## config.mk

```make
export PLATFORM = ihp-sg13g2
export DESIGN_NAME = multicycle_ctrl
export DESIGN_NICKNAME = d
export VERILOG_FILES = /design/src/rtl/multicycle_ctrl.sv
export SDC_FILE = /design/constraint.sdc
export NUM_CORES = 1
export LEC_CHECK = 0
export ABC_AREA = 1
export BUFFER_PORTS_ARGS = -buffer_cell sg13g2_buf_1
export CAP_MARGIN = 10
export CORE_ASPECT_RATIO = 1.25
export CORE_MARGIN = 20
export CORE_UTILIZATION = 53
export CTS_CLUSTER_DIAMETER = 30
export DETAILED_ROUTE_END_ITERATION = 10
export PLACE_DENSITY = 0.9
export REMOVE_ABC_BUFFERS = 1
export SLEW_MARGIN = 20
export SYNTH_ARGS = -nofsm -noshare
export SYNTH_HDL_FRONTEND = slang
export SYNTH_SLANG_ARGS = --single-unit
```

## constraint.sdc

```tcl
create_clock -name clk -period 1.7 [get_ports clk]
set_clock_uncertainty 0.15 [all_clocks]
set_input_delay 0.17 -clock clk [delete_from_list [all_inputs] [get_ports clk]]
set_output_delay 0.17 -clock clk [all_outputs]
set_load 0.02 [all_outputs]
```

## src/rtl/multicycle_ctrl.sv

```systemverilog
// ---------------------------------------------------------------------------
// multicycle_ctrl
//   Control FSM for the 24-bit multicycle datapath. It steps each instruction
//   through FETCH, DECODE, EXEC, MEM and WB. It decodes the instruction
//   register, which is laid out as {op[23:20], rd[19:16], rs[15:12], imm[11:0]}.
//   It also runs the memory handshake. A wait counter bounds that handshake,
//   so a memory that never answers ends in a fault-halt rather than a hang.
//
// Parameters
//   MEM_TIMEOUT  cycles to wait for mem_ready in FETCH/MEM before fault-halt (1..255)
//   CNTW         width of the retired-instruction counter
//
// Ports
//   clk        rising-edge clock
//   reset      synchronous, active-high
//   instr      IR contents (valid from DECODE onward)
//   zero       ALU zero flag for the current cycle
//   mem_ready  memory completes the current read/write this cycle
//   ir_we      load IR from memory data
//   pc_we      PC write enable
//   pc_src     0=ALU(PC+1) 1=target reg 2=sext(imm)
//   iord       0=PC addresses memory, 1=ALUOut addresses memory
//   mem_rd     memory read strobe
//   mem_wr     memory write strobe
//   alu_src_a  0=PC 1=reg[rs]
//   alu_src_b  0=reg[rd] 1=sext(imm) 2=constant 1
//   alu_op     0=ADD 1=SUB
//   tgt_we     latch ALU result into the branch-target register
//   reg_we     register-file write to rd
//   wb_sel     0=ALUOut 1=memory data
//   halted     FSM is in HALT
//   fault      the halt was caused by an illegal opcode or a memory timeout
//   retired    count of completed instructions, wraps to 0
// ---------------------------------------------------------------------------
module multicycle_ctrl #(
  parameter int MEM_TIMEOUT = 255,
  parameter int CNTW        = 16
) (
  input  logic            clk,
  input  logic            reset,
  input  logic [23:0]     instr,
  input  logic            zero,
  input  logic            mem_ready,
  output logic            ir_we,
  output logic            pc_we,
  output logic [1:0]      pc_src,
  output logic            iord,
  output logic            mem_rd,
  output logic            mem_wr,
  output logic            alu_src_a,
  output logic [1:0]      alu_src_b,
  output logic            alu_op,
  output logic            tgt_we,
  output logic            reg_we,
  output logic            wb_sel,
  output logic            halted,
  output logic            fault,
  output logic [CNTW-1:0] retired
);

  typedef enum logic [2:0] {
    FETCH  = 3'd0,
    DECODE = 3'd1,
    EXEC   = 3'd2,
    MEM    = 3'd3,
    WB     = 3'd4,
    HALT   = 3'd7
  } state_t;

  localparam logic [3:0] OP_ADD  = 4'h0;
  localparam logic [3:0] OP_SUB  = 4'h1;
  localparam logic [3:0] OP_ADDI = 4'h2;
  localparam logic [3:0] OP_LD   = 4'h3;
  localparam logic [3:0] OP_ST   = 4'h4;
  localparam logic [3:0] OP_BEQ  = 4'h5;
  localparam logic [3:0] OP_JMP  = 4'h6;
  localparam logic [3:0] OP_HALT = 4'hF;

  localparam logic [7:0] WAIT_LIMIT = 8'(MEM_TIMEOUT);

  state_t          state;
  state_t          state_nx;
  logic [7:0]      wait_cnt;
  logic            fault_q;
  logic [CNTW-1:0] retired_q;

  logic [3:0]      op;
  logic            waiting;
  logic            retire;
  logic            set_fault;
  logic            timed_out;
  logic            unused_fields;

  assign op = instr[23:20];

  // The register fields and the immediate are routed by the datapath itself.
  // Only the opcode matters to the controller, so the remaining bits are
  // gathered here to mark them as intentionally unused.
  assign unused_fields = ^instr[19:0];

  // In FETCH or MEM, the memory has run out of time once the wait counter
  // reaches the limit and mem_ready is still low. A mem_ready that arrives
  // in that same cycle still completes the access normally.
  assign timed_out = !mem_ready && (wait_cnt >= WAIT_LIMIT);

  // Next-state and output decode. Every control output defaults to 0, so
  // each state only has to name the strobes it raises. A timeout cycle
  // raises nothing and only steers the FSM into HALT. When reset is high,
  // the final block clears every strobe, whatever state the FSM is in.
  always_comb begin
    state_nx  = state;
    waiting   = 1'b0;
    retire    = 1'b0;
    set_fault = 1'b0;
    ir_we     = 1'b0;
    pc_we     = 1'b0;
    pc_src    = 2'd0;
    iord      = 1'b0;
    mem_rd    = 1'b0;
    mem_wr    = 1'b0;
    alu_src_a = 1'b0;
    alu_src_b = 2'd0;
    alu_op    = 1'b0;
    tgt_we    = 1'b0;
    reg_we    = 1'b0;
    wb_sel    = 1'b0;

    case (state)
      FETCH: begin
        if (timed_out) begin
          state_nx  = HALT;
          set_fault = 1'b1;
        end else begin
          iord   = 1'b0;
          mem_rd = 1'b1;
          if (mem_ready) begin
            ir_we     = 1'b1;
            pc_we     = 1'b1;
            pc_src    = 2'd0;
            alu_src_a = 1'b0;
            alu_src_b = 2'd2;
            alu_op    = 1'b0;
            state_nx  = DECODE;
          end else begin
            waiting = 1'b1;
          end
        end
      end

      DECODE: begin
        alu_src_a = 1'b0;
        alu_src_b = 2'd1;
        alu_op    = 1'b0;
        tgt_we    = 1'b1;
        case (op)
          OP_ADD, OP_SUB, OP_ADDI, OP_LD, OP_ST, OP_BEQ, OP_JMP: state_nx = EXEC;
          OP_HALT: state_nx = HALT;
          default: begin
            state_nx  = HALT;
            set_fault = 1'b1;
          end
        endcase
      end

      EXEC: begin
        case (op)
          OP_ADD, OP_SUB: begin
            alu_src_a = 1'b1;
            alu_src_b = 2'd0;
            alu_op    = op[0];
            state_nx  = WB;
          end
          OP_ADDI: begin
            alu_src_a = 1'b1;
            alu_src_b = 2'd1;
            alu_op    = 1'b0;
            state_nx  = WB;
          end
          OP_LD, OP_ST: begin
            alu_src_a = 1'b1;
            alu_src_b = 2'd1;
            alu_op    = 1'b0;
            state_nx  = MEM;
          end
          OP_BEQ: begin
            alu_src_a = 1'b1;
            alu_src_b = 2'd0;
            alu_op    = 1'b1;
            pc_src    = 2'd1;
            pc_we     = zero;
            retire    = 1'b1;
            state_nx  = FETCH;
          end
          OP_JMP: begin
            pc_we    = 1'b1;
            pc_src   = 2'd2;
            retire   = 1'b1;
            state_nx = FETCH;
          end
          default: begin
            state_nx  = HALT;
            set_fault = 1'b1;
          end
        endcase
      end

      MEM: begin
        if (timed_out) begin
          state_nx  = HALT;
          set_fault = 1'b1;
        end else begin
          iord   = 1'b1;
          mem_rd = (op == OP_LD);
          mem_wr = (op == OP_ST);
          if (mem_ready) begin
            if (op == OP_LD) begin
              state_nx = WB;
            end else begin
              retire   = 1'b1;
              state_nx = FETCH;
            end
          end else begin
            waiting = 1'b1;
          end
        end
      end

      WB: begin
        reg_we   = 1'b1;
        wb_sel   = (op == OP_LD);
        retire   = 1'b1;
        state_nx = FETCH;
      end

      HALT: begin
        state_nx = HALT;
      end

      default: begin
        state_nx  = HALT;
        set_fault = 1'b1;
      end
    endcase

    if (reset) begin
      ir_we     = 1'b0;
      pc_we     = 1'b0;
      pc_src    = 2'd0;
      iord      = 1'b0;
      mem_rd    = 1'b0;
      mem_wr    = 1'b0;
      alu_src_a = 1'b0;
      alu_src_b = 2'd0;
      alu_op    = 1'b0;
      tgt_we    = 1'b0;
      reg_we    = 1'b0;
      wb_sel    = 1'b0;
    end
  end

  // State register. Reset sends the FSM back to FETCH, which abandons any
  // instruction that was in flight.
  always_ff @(posedge clk) begin
    if (reset) begin
      state <= FETCH;
    end else begin
      state <= state_nx;
    end
  end

  // The wait counter measures how long the FSM has been stalled in one
  // state. Any state change clears it, so every memory access gets its own
  // full timeout window.
  always_ff @(posedge clk) begin
    if (reset) begin
      wait_cnt <= 8'd0;
    end else if (state_nx != state) begin
      wait_cnt <= 8'd0;
    end else if (waiting) begin
      wait_cnt <= wait_cnt + 8'd1;
    end
  end

  // Status registers. The fault flag is sticky until reset. The retired
  // counter steps on the edge that leaves an instruction's final state and
  // wraps naturally at its width. A reset in the middle of an instruction
  // clears the counter and never credits the abandoned instruction.
  always_ff @(posedge clk) begin
    if (reset) begin
      fault_q   <= 1'b0;
      retired_q <= '0;
    end else begin
      if (set_fault) begin
        fault_q <= 1'b1;
      end
      if (retire) begin
        retired_q <= retired_q + CNTW'(1);
      end
    end
  end

  assign halted  = (state == HALT);
  assign fault   = fault_q;
  assign retired = retired_q;

endmodule

```

==> summary.md, run 1 <==
| Metric | Value |
|---|---|
| Status | `complete, no violations` |
| Yosys cell types | `27` |
| R2r endpoint | `retired[15]` |
| Well Taps | `0` |
| Post-Route WL | `5970 um` |
| CTS Sinks | `28` |
| Antenna diodes | `0` |
| Simple-gate area share of the yosys netlist | `37.7%` |
| Post-Syn Instances | `236` |
| MaxCap Viol Count | `0` |
| Ys Warns | `1` |
| Xor-xnor portion of the synthesized cell area | `5.48%` |
| First-pass GRT wire length | `9400 um` |
| I/O pin count | `60` |
| Sw frac | `30.8%` |
| Synth area leaders | `dfrbpq_1 (43%), nand2_1 (8.9%), nor3_1 (6.9%)` |
| Max Root-Sink Buffers | `2` |
| Initial antenna violation count | `0` |
| Via density per instance | `5.21` |
| Multi-input gate area | `1600 um2` |
| Hold depth | `2` |
| Power Dens Cells | `483 nW/um2` |
| Reg-to-reg setup timing slack | `120 ps` |
| Num CTS Buffers | `5` |
| Worst Tran Pin Value | `300 ps` |
| Largest net degree at the start of global routing | `9` |
| Post-synthesis cell area | `3180 um2` |
| Crit path launch type | `flop` |
| Internal Power | `0.00126 W` |
| Drc violations | `0` |
| Core Region | `5710 um2` |
| Max-fanout violation count | `0` |
| FILL cells | `321` |
| Area post-placement | `3690 um2` |
| # rows | `22` |
| Post-route cell area | `3780 um2` |
| Die area | `13800 um2` |
| Htree depth | `2` |
| Final hold vios | `0` |
| Synthesis-to-finish area growth | `19.0%` |
| Starting Density | `55.7%` |
| Relative slew slack | `88.0%` |
| Clock network power share | `13.3%` |
| Detail Placement HPWL | `4870 um` |
| # setup viols final | `0` |
| CTS tree | `done` |
| Largest family of logic cells by synthesized area | `simple AND/OR/NAND/NOR gates` |
| Final hold slack | `59.3 ps` |
| Complex-gate fraction of the synthesized area | `6.97%` |
| Chip width | `109 um` |
| Worst setup EP type | `flop` |
| Peak supply drop | `0.00556 V` |
| Placed insts | `307` |
| Critical Setup Path Class | `flop to flop` |
| Final WS setup | `117 ps` |
| Final std cells w/o fill | `314` |
| Pre-antenna DRT Iters | `4` |
| RSZ-0062 raised after global routing | `yes` |
| Input/output buffers | `39` |
| Psw | `0.000562 W` |
| Die Y | `127 um` |
| Leakage power | `129 nW` |
| Synth Register Bits | `28` |
| Crit path DAT | `1490 ps` |
| Final min period | `1580 ps` |
| Vias | `1636` |
| Clock insertion delay at the later pin of the skew report | `200 ps` |
| Largest area contributor in the netlist | `dfrbpq_1` |
| DRT iter0 DRCs | `94` |
| Worst EP required | `1610 ps` |
| Share of cells above drive strength 1 | `6.69%` |
| Slew Limit Fails | `0` |
| Post-synthesis sequential area ratio | `43.2%` |
| Post-synth top area share | `43.2%` |
| Total GRT Usage | `6.07%` |
| Post-synthesis mux area share | `0%` |
| Setup Slack @ Placement | `92.5 ps` |
| Max frequency | `0.632 GHz` |
| Final period util | `93.1%` |
| Seq pwr share | `55.8%` |
| Vias in the first global route | `1556` |
| Overflow after GRT | `0` |
| Endpoint, Worst Hold | `state[2]` |
| Final Wtd Congestion | `0.509` |
| Clock transition at the registers of the reported paths | `50 ps` |
| FF/Latch Area | `1370 um2` |
| Root Driver | `buf_4` |
| Combinational power share | `30.9%` |
| Nets | `344` |
| Antenna Nets Post-Route | `0` |
| Critical R2R Launch | `retired[0]` |
| Reg2Reg Depth | `10` |
| Crit-path max FO | `4` |
| Syn Area/Cell | `13.5 um2` |
| Routed wire per std cell | `19.0 um` |
| Hold Crit Start | `reset` |
| Hold/Removal Path Class | `primary input to flop` |
## metrics by stage
| stage | TNS (ps) | util (%) | power (W) |
|---|---|---|---|
| 6_report | 0 | 66.2 | 0.00183 |
| 5_1_grt | -17.8 | 66.2 | 0.00193 |
| 2_1_floorplan | 0 | - | 0.00140 |
| 3_5_place_dp | 0 | 64.6 | 0.00158 |
| 4_1_cts | 0 | 65.8 | 0.00182 |
| 3_3_place_gp | 0 | 64.6 | 0.00157 |
## sequential cells by signal, indices dropped and copies added (netlist names)
| signal | count |
|---|---|
| wait_cnt | 8 |
| retired | 16 |
| fault | 1 |
| state | 3 |
## placed cells by master, fill, tap and decap left out, types with 3 or more instances in the layout
master    count
nor2b_1       6
nand3_1      14
buf_4         5
o21ai_1       5
dfrbpq_1     28
nand2_1      39
and3_1        3
nand4_1       5
inv_1        25
nor2b_2       4
buf_1        51
nor3_1       23
xnor2_1       9
xor2_1        3
tiehi        28
a21oi_1      18
nand2b_1      5
and2_1        3
nor2_2        3
nor2_1       26
## cells in the mapped netlist
cell type	number
nand2_1	39
dfrbpq_1	28
nor2_1	26
inv_1	25
nor3_1	24
a21oi_1	18
nand3_1	14
xnor2_1	9
nor2b_1	6
nand2b_1	5
nand4_1	5
o21ai_1	5
buf_1	4
nor2b_2	4
and2_1	3
and3_1	3
nor2_2	3
xor2_1	3
inv_2	2
nand2_2	2
nand2b_2	2
a21o_1	1
buf_4	1
inv_4	1
nor3_2	1
nor4_1	1
tiehi	1
## per-layer routing
metal / GRT usage [%] / share of wire [%] / vias up / wire length, um
Metal1: - / - / 915 / -
Metal2: 19.2 / 65 / 679 / 3900
Metal3: 6.68 / 31 / 42 / 1830
Metal4: 0.322 / 4.1 / 0 / 243
Metal5: 0 / 0 / - / 0
## area by class of cell
cell class | count | share of cell area (%)
clock buffers | 5 | 1.92
inverters | 28 | 4.27
repair buffers | 51 | 9.79
multi-input cells | 174 | 42.3
flip-flops and latches | 28 | 36.3
tie cells | 28 | 5.38
## critical path: stages (launching register included)
cell and delay, ps:
dfrbpq_1 220, nand2_1 80, nor2_1 140, nand3_1 140, nor3_1 120, nand3_1 130
nor2b_1 140, nand3_1 100, nand2_1 60, nand2_1 70, a21oi_1 100
## power by group through the flow
stage          logic [W]  clock network [W]  registers (W)
2_1_floorplan   0.000368                  0        0.00103
4_1_cts         0.000554           0.000250        0.00102
5_1_grt         0.000631           0.000273        0.00102
3_3_place_gp    0.000547                  0        0.00102
3_5_place_dp    0.000547                  0        0.00103
6_report        0.000565           0.000243        0.00102
## cells by family after synthesis
| logic type | count (synthesis) |
|---|---|
| buffers and inverters | 33 |
| XOR/XNOR | 12 |
| other | 1 |
| flip-flops | 28 |
| AO/OA/AOI/OAI | 24 |
| AND/OR/NAND/NOR | 138 |
## timing repair
| item | CTS | global route |
|---|---|---|
| gates resized for setup | 0 | 1 |
| endpoints found under the setup margin | 0 | 7 |
| endpoints found under the hold margin | 0 | 0 |
| setup buffers | 0 | 3 |
| hold buffers | 0 | 0 |
## how the worst max path moves through the flow
| stage | from | to | slack, ps | depth (start not counted) |
|---|---|---|---|---|
| global route | state[1] | pc_we | -10 | 9 |
| detailed placement | retired[0] | retired[15] | 90 | 10 |
| finish | retired[0] | retired[15] | 120 | 10 |
| floorplan | state[0] | pc_we | 270 | 7 |
| CTS | state[1] | pc_we | 40 | 9 |
| global placement | instr[21] | wait_cnt[7] | 160 | 9 |
No activity file was read; power rests on OpenSTA's default activity.
==> run 2, diff against run 1 <==
Settings changed: MAX_ROUTING_LAYER set to Metal4.
Clock period 1.7 ns to 1.5 ns, I/O delays scaled along.
==> run 2 against run 1 <==
Via count is 8.4% higher. Largest cell class unchanged. Critical path depth is 1 lower. Non-clock buffer count is 23 higher. Highest routed layer unchanged. Utilization is 4.9 points higher. Register-to-register slack worse by 50 ps. First-iteration DRC count is 1.1% lower.
==> summary.md, run 2 (synthesis gave the netlist of run 1 again) <==
| Metric | Value |
|---|---|
| Status | `complete, no violations (unchanged)` |
| Final period util | `95.3% (was 93.1%)` |
| Worst Tran Pin Value | `288 ps (was 300 ps)` |
| Drc violations | `0 (unchanged)` |
| FF/Latch Area | `1390 um2 (was 1370 um2)` |
| Total power | `0.00224 W (was 0.00183 W)` |
| Hold/Removal Path Class | `primary input to flop (unchanged)` |
| Crit-path max FO | `5 (was 4)` |
| CTS tree | `done (unchanged)` |
| Overflow after GRT | `0 (unchanged)` |
| RSZ-0062 raised after global routing | `yes (unchanged)` |
| Crit path DAT | `1350 ps (was 1490 ps)` |
| Die Y | `127 um (unchanged)` |
| Critical Setup Path Class | `flop to flop (unchanged)` |
| Worst setup EP type | `flop (unchanged)` |
| Via density per instance | `5.26 (was 5.21)` |
| Core Region | `5710 um2 (unchanged)` |
| Crit-path slowest cell | `dfrbpq_2 (was dfrbpq_1)` |
| Num CTS Buffers | `5 (unchanged)` |
| FILL cells | `283 (was 321)` |
| Synthesis-to-finish area growth | `27.7% (was 19.0%)` |
| Max-fanout violation count | `0 (unchanged)` |
| Die area | `13800 um2 (unchanged)` |
| Commonest non-fill, non-tap cell in the layout | `buf_1 (unchanged)` |
| MaxCap Viol Count | `0 (unchanged)` |
| Setup TNS | `0 ps (unchanged)` |
| Well Taps | `0 (unchanged)` |
| Vias | `1773 (was 1636)` |
| Clock transition at the registers of the reported paths | `50 ps (about the same)` |
| Htree depth | `2 (unchanged)` |
| Max frequency | `0.700 GHz (was 0.632 GHz)` |
| Slew Limit Fails | `0 (unchanged)` |
| I/O pin count | `60 (unchanged)` |
| Pre-antenna DRT Iters | `4 (unchanged)` |
| Detail Placement HPWL | `4780 um (was 4870 um)` |
| Worst EP required | `1420 ps (was 1610 ps)` |
| Largest stage delay on the critical path | `220 ps (about the same)` |
| Input/output buffers | `39 (unchanged)` |
| Power Dens Cells | `552 nW/um2 (was 483 nW/um2)` |
| Post-Route WL | `6350 um (was 5970 um)` |
| Max FFs per register | `16 (unchanged)` |
| Starting Density | `55.7% (unchanged)` |
| Share of cells above drive strength 1 | `15.1% (was 6.69%)` |
| # rows | `22 (unchanged)` |
| CP Cell Sequence | `nand2_1 > nor2_2 > nand3_1 > nor3_1 > nand3_1 > nor2b_2 > xor2_1 > nand2_1 > a21oi_1 (was nand2_1 > nor2_1 > nand3_1 > nor3_1 > nand3_1 > nor2b_1 > nand3_1 > nand2_1 > nand2_1 > a21oi_1)` |
| Chip width | `109 um (unchanged)` |
| Post-route cell area | `4060 um2 (was 3780 um2)` |
| DRT iter0 DRCs | `93 (was 94)` |
| Largest net degree at the start of global routing | `9 (unchanged)` |
| # setup viols final | `0 (unchanged)` |
| Final hold vios | `0 (unchanged)` |
| Final hold slack | `56.5 ps (was 59.3 ps)` |
| Area post-placement | `3750 um2 (was 3690 um2)` |
| Routed wire per std cell | `18.9 um (was 19.0 um)` |
| Crit path launch type | `flop (unchanged)` |
| Nets | `367 (was 344)` |
| Most frequent cells in the layout | `buf_1 (68), nand2_1 (37), tiehi (28) (was buf_1 (51), nand2_1 (39), dfrbpq_1 (28), tiehi (28), nor2_1 (26))` |
| Final Wtd Congestion | `0.608 (was 0.509)` |
| First-pass GRT wire length | `9380 um (was 9400 um)` |
| Initial antenna violation count | `0 (unchanged)` |
| Antenna diodes | `0 (unchanged)` |
| Root Driver | `buf_4 (unchanged)` |
| Clock insertion delay at the later pin of the skew report | `200 ps (about the same)` |
| Vias in the first global route | `1627 (was 1556)` |
| Max Root-Sink Buffers | `2 (unchanged)` |
| Leakage power | `120 nW (was 129 nW)` |
| CTS Sinks | `28 (unchanged)` |
| Total GRT Usage | `8.41% (was 6.07%)` |
| Multi-input gate area | `1650 um2 (was 1600 um2)` |
| Final min period | `1430 ps (was 1580 ps)` |
| Relative slew slack | `88.5% (was 88.0%)` |
| Antenna Nets Post-Route | `0 (unchanged)` |
| Peak supply drop | `0.00713 V (was 0.00556 V)` |
[run 2: power by group]
group | switching (W) | internal (W) | total [W]
registers | 0.0000501 | 0.00111 | 0.00116
logic | 0.000491 | 0.000314 | 0.000805
clock network | 0.000150 | 0.000123 | 0.000274
[run 2: per-stage QoR]
step                      setup WS [ps]  utilization [%]  instances
after floorplan                    85.1                -        258
after global placement            -8.11             65.7        313
after detailed placement          -19.4             65.7        313
after CTS                         -34.2             67.5        319
after global routing              -28.4             71.1        337
final                              70.7             71.1        337
[run 2: repair_timing]
action | in CTS | in global routing
hold buffers | 0 | 0
resized for setup | 3 | 26
setup endpoints to repair | 7 | 19
endpoints found under the hold margin | 0 | 0
setup buffers | 1 | 18
pin swaps | 1 | 14
[run 2: per-layer routing]
metal   GRT usage (%)  vias up  wire, um
Metal2           19.5      752      4020
Metal5              -        -         0
Metal1              -      965         -
Metal3           6.47       56      2070
Metal4              0        0       262
[run 2: cell type report]
class	count	share of cell area, %
multi-input combinational	174	40.7
sequential	28	34.3
timing repair buffer	74	14.0
tie	28	5.01
inverter	28	4.16
clock buffer	5	1.79
[run 2: path summary, 6_finish.rpt]
check	cells after the start	startpoint	slack [ps]	end
worst max-delay path	9	retired[5]	70	retired[14]
worst max register to register	9	retired[5]	70	retired[14]
worst min-delay path	2	reset	60	state[2]
worst min register to register	2	wait_cnt[7]	150	wait_cnt[7]
[run 2: critical path, delay by kind of cell (launching register included)]
family	cells	cell delay, ps
and+or+nand+nor	7	740
DFF	1	220
xor gates and xnor gates	1	130
AOI/OAI and AO/OA	1	70
==> run 3, diff against run 2 <==
Settings changed: CORE_ASPECT_RATIO 1.25 to 0.7.
==> run 3 against run 2 <==
The flow now finishes with violations (negative setup slack). Sequential cell count did not move. Largest cell class unchanged. Largest power group unchanged. Power grew 5.1%. Non-clock buffer count decreased by 5.
==> summary.md, run 3 (synthesis gave the netlist of run 1 again) <==
| Metric | Value |
|---|---|
| Max frequency | `0.660 GHz (was 0.700 GHz)` |
| WL Metal4 | `170 um (was 262 um)` |
| Clock insertion delay at the later pin of the skew report | `190 ps (was 200 ps)` |
| I/O pin count | `60 (unchanged)` |
| Worst setup EP type | `flop (unchanged)` |
| CP Cell Sequence | `nand3_1 > nor2b_2 > nand3_1 > buf_1 > nand2_2 > nand3_1 > buf_1 > nand2b_1 > nor3_2 > nand3_1 > buf_8 > nor3_2 (was nand2_1 > nor2_2 > nand3_1 > nor3_1 > nand3_1 > nor2b_2 > xor2_1 > nand2_1 > a21oi_1)` |
| Final period util | `101% (was 95.3%)` |
| Antenna diodes | `0 (unchanged)` |
| Starting Density | `57.0% (was 55.7%)` |
| Antenna Nets Post-Route | `0 (unchanged)` |
| Overflow after GRT | `0 (unchanged)` |
| MaxCap Viol Count | `0 (unchanged)` |
| Htree depth | `2 (unchanged)` |
| R2r endpoint | `wait_cnt[3] (was retired[14])` |
| Vias in the first global route | `1731 (was 1627)` |
| Top Family by Delay on Critical Path | `simple AND/OR/NAND/NOR gates (unchanged)` |
| Power Dens Cells | `577 nW/um2 (was 552 nW/um2)` |
| Cell mode on critical path | `nand3_1` |
| CTS tree | `done (unchanged)` |
| Max-fanout violation count | `0 (unchanged)` |
| Relative slew slack | `89.7% (was 88.5%)` |
| Commonest non-fill, non-tap cell in the layout | `buf_1 (unchanged)` |
| Final Wtd Congestion | `0.645 (was 0.608)` |
| Crit path DAT | `1430 ps (was 1350 ps)` |
| Leakage power | `113 nW (was 120 nW)` |
| Chip width | `133 um (was 109 um)` |
| Well Taps | `0 (unchanged)` |
| Clock transition at the registers of the reported paths | `50 ps (about the same)` |
| Largest stage delay on the critical path | `200 ps (was 220 ps)` |
| Crit-path slowest cell | `dfrbpq_2 (unchanged)` |
| Post-CTS Hold Buffers | `0 (unchanged)` |
| Total GRT Usage | `8.47% (was 8.41%)` |
| Routed wire per std cell | `20.1 um (was 18.9 um)` |
| CTS Sinks | `28 (unchanged)` |
| Hold/Removal Path Class | `primary input to flop (unchanged)` |
| Metal2 WL | `3620 um (was 4020 um)` |
| Worst EP required | `1420 ps (about the same)` |
| Share of cells above drive strength 1 | `17.2% (was 15.1%)` |
| Final min period | `1520 ps (was 1430 ps)` |
| Die Y | `105 um (was 127 um)` |
| Die area | `13900 um2 (was 13800 um2)` |
| Crit-path max FO | `8 (was 5)` |
| Max FFs per register | `16 (unchanged)` |
| Vias | `1825 (was 1773)` |
| Largest net degree at the start of global routing | `9 (unchanged)` |
| Core Region | `5570 um2 (was 5710 um2)` |
| WP buf/inv | `3 (was 0)` |
| Crit path launch type | `flop (unchanged)` |
| Critical R2R Launch | `wait_cnt[1] (was retired[5])` |
| # rows | `16 (was 22)` |
| DR WL Metal3 | `2880 um (was 2070 um)` |
| Reg2Reg Depth | `12 (was 9)` |
| Setup Slack @ Placement | `53.8 ps (was -19.4 ps)` |
| First-pass GRT wire length | `9760 um (was 9380 um)` |
| # setup viols final | `8 (was 0)` |
| Total power | `0.00236 W (was 0.00224 W)` |
| Critical Setup Path Class | `flop to flop (unchanged)` |
| Pre-antenna DRT Iters | `4 (unchanged)` |
| Status | `complete, but fails checks (was complete, no violations)` |
| Hold Crit Start | `reset (unchanged)` |
| Input/output buffers | `39 (unchanged)` |
| Num CTS Buffers | `5 (unchanged)` |
| Max Root-Sink Buffers | `2 (unchanged)` |
| Detail Placement HPWL | `4830 um (was 4780 um)` |
| Synthesis-to-finish area growth | `28.6% (was 27.7%)` |
| Slew Limit Fails | `0 (unchanged)` |
| RSZ-0062 raised after global routing | `yes (unchanged)` |
| Most frequent cells in the layout | `buf_1 (62), nand2_1 (37), tiehi (28) (was buf_1 (68), nand2_1 (37), tiehi (28))` |
| Violated checks | `negative setup slack` |
| Final hold vios | `0 (unchanged)` |
| Post-Route WL | `6670 um (was 6350 um)` |
| Setup TNS | `-76.0 ps (was 0 ps)` |
| Drc violations | `0 (unchanged)` |
| DRT iter0 DRCs | `84 (was 93)` |
| Nets | `362 (was 367)` |
| Initial antenna violation count | `0 (unchanged)` |
| Via density per instance | `5.50 (was 5.26)` |
| Final hold slack | `59.8 ps (was 56.5 ps)` |
| Hold depth | `2 (unchanged)` |
| Worst Tran Pin Value | `258 ps (was 288 ps)` |
| Endpoint, Worst Hold | `retired[15] (was state[2])` |
| Final WS setup | `-15.3 ps (was 70.7 ps)` |
| Root Driver | `buf_4 (unchanged)` |
| Peak supply drop | `0.0138 V (was 0.00713 V)` |
| Reg-to-reg setup timing slack | `-20 ps (was 70 ps)` |
==> run 3: changes by cell type in the layout (fill, tap and decap cells not counted), sizes merged <==
| cell | delta |
|---|---|
| buf | -5 |
==> run 3: cell type report <==
| class | count | area [um2] |
|---|---|---|
| clock buffer | 5 | 72.6 |
| fill | 256 | 1490 |
| inverter | 28 | 163 |
| multi-input combinational | 174 | 1690 |
| sequential | 28 | 1390 |
| tie | 28 | 203 |
| timing repair buffer | 69 | 557 |
==> run 3: metrics by stage <==
| stage | instance area (um2) | utilization (%) | cells |
|---|---|---|---|
| 2_1_floorplan | 3330 | - | 258 |
| 6_report | 4080 | 73.3 | 332 |
| 3_3_place_gp | 3770 | 67.6 | 313 |
| 4_1_cts | 3860 | 69.3 | 320 |
| 5_1_grt | 4080 | 73.3 | 332 |
| 3_5_place_dp | 3770 | 67.6 | 313 |
==> run 3: how the worst max path moves through the flow <==
stage                           start          end  slack [ps]  cells after the start
after global placement      instr[21]  retired[11]          90                     14
final                     wait_cnt[1]  wait_cnt[3]         -20                     12
after global routing      wait_cnt[1]  wait_cnt[6]        -110                     12
after CTS                 wait_cnt[0]       mem_rd           4                      7
after detailed placement     state[0]  wait_cnt[6]          50                      8
after floorplan              state[0]        pc_we          90                      7
==> run 3: metal layers <==
metal   track usage, %  share of wire [%]
Metal5               -                  0
Metal4               0                2.5
Metal3            9.83                 43
Metal2            15.1                 54
==> run 3: power by group <==
part | total (W) | internal [W] | switching, W
combinational | 0.000920 | 0.000357 | 0.000563
sequential | 0.00116 | 0.00111 | 0.0000536
clock | 0.000271 | 0.000123 | 0.000148
total | 0.00236 | 0.00159 | 0.000765
==> run 3: repair_timing <==
item / 4_1_cts / 5_1_grt
endpoints found under the setup margin: 5 / 21
setup buffers: 2 / 12
pin swaps: 2 / 9
gates resized for setup: 1 / 34
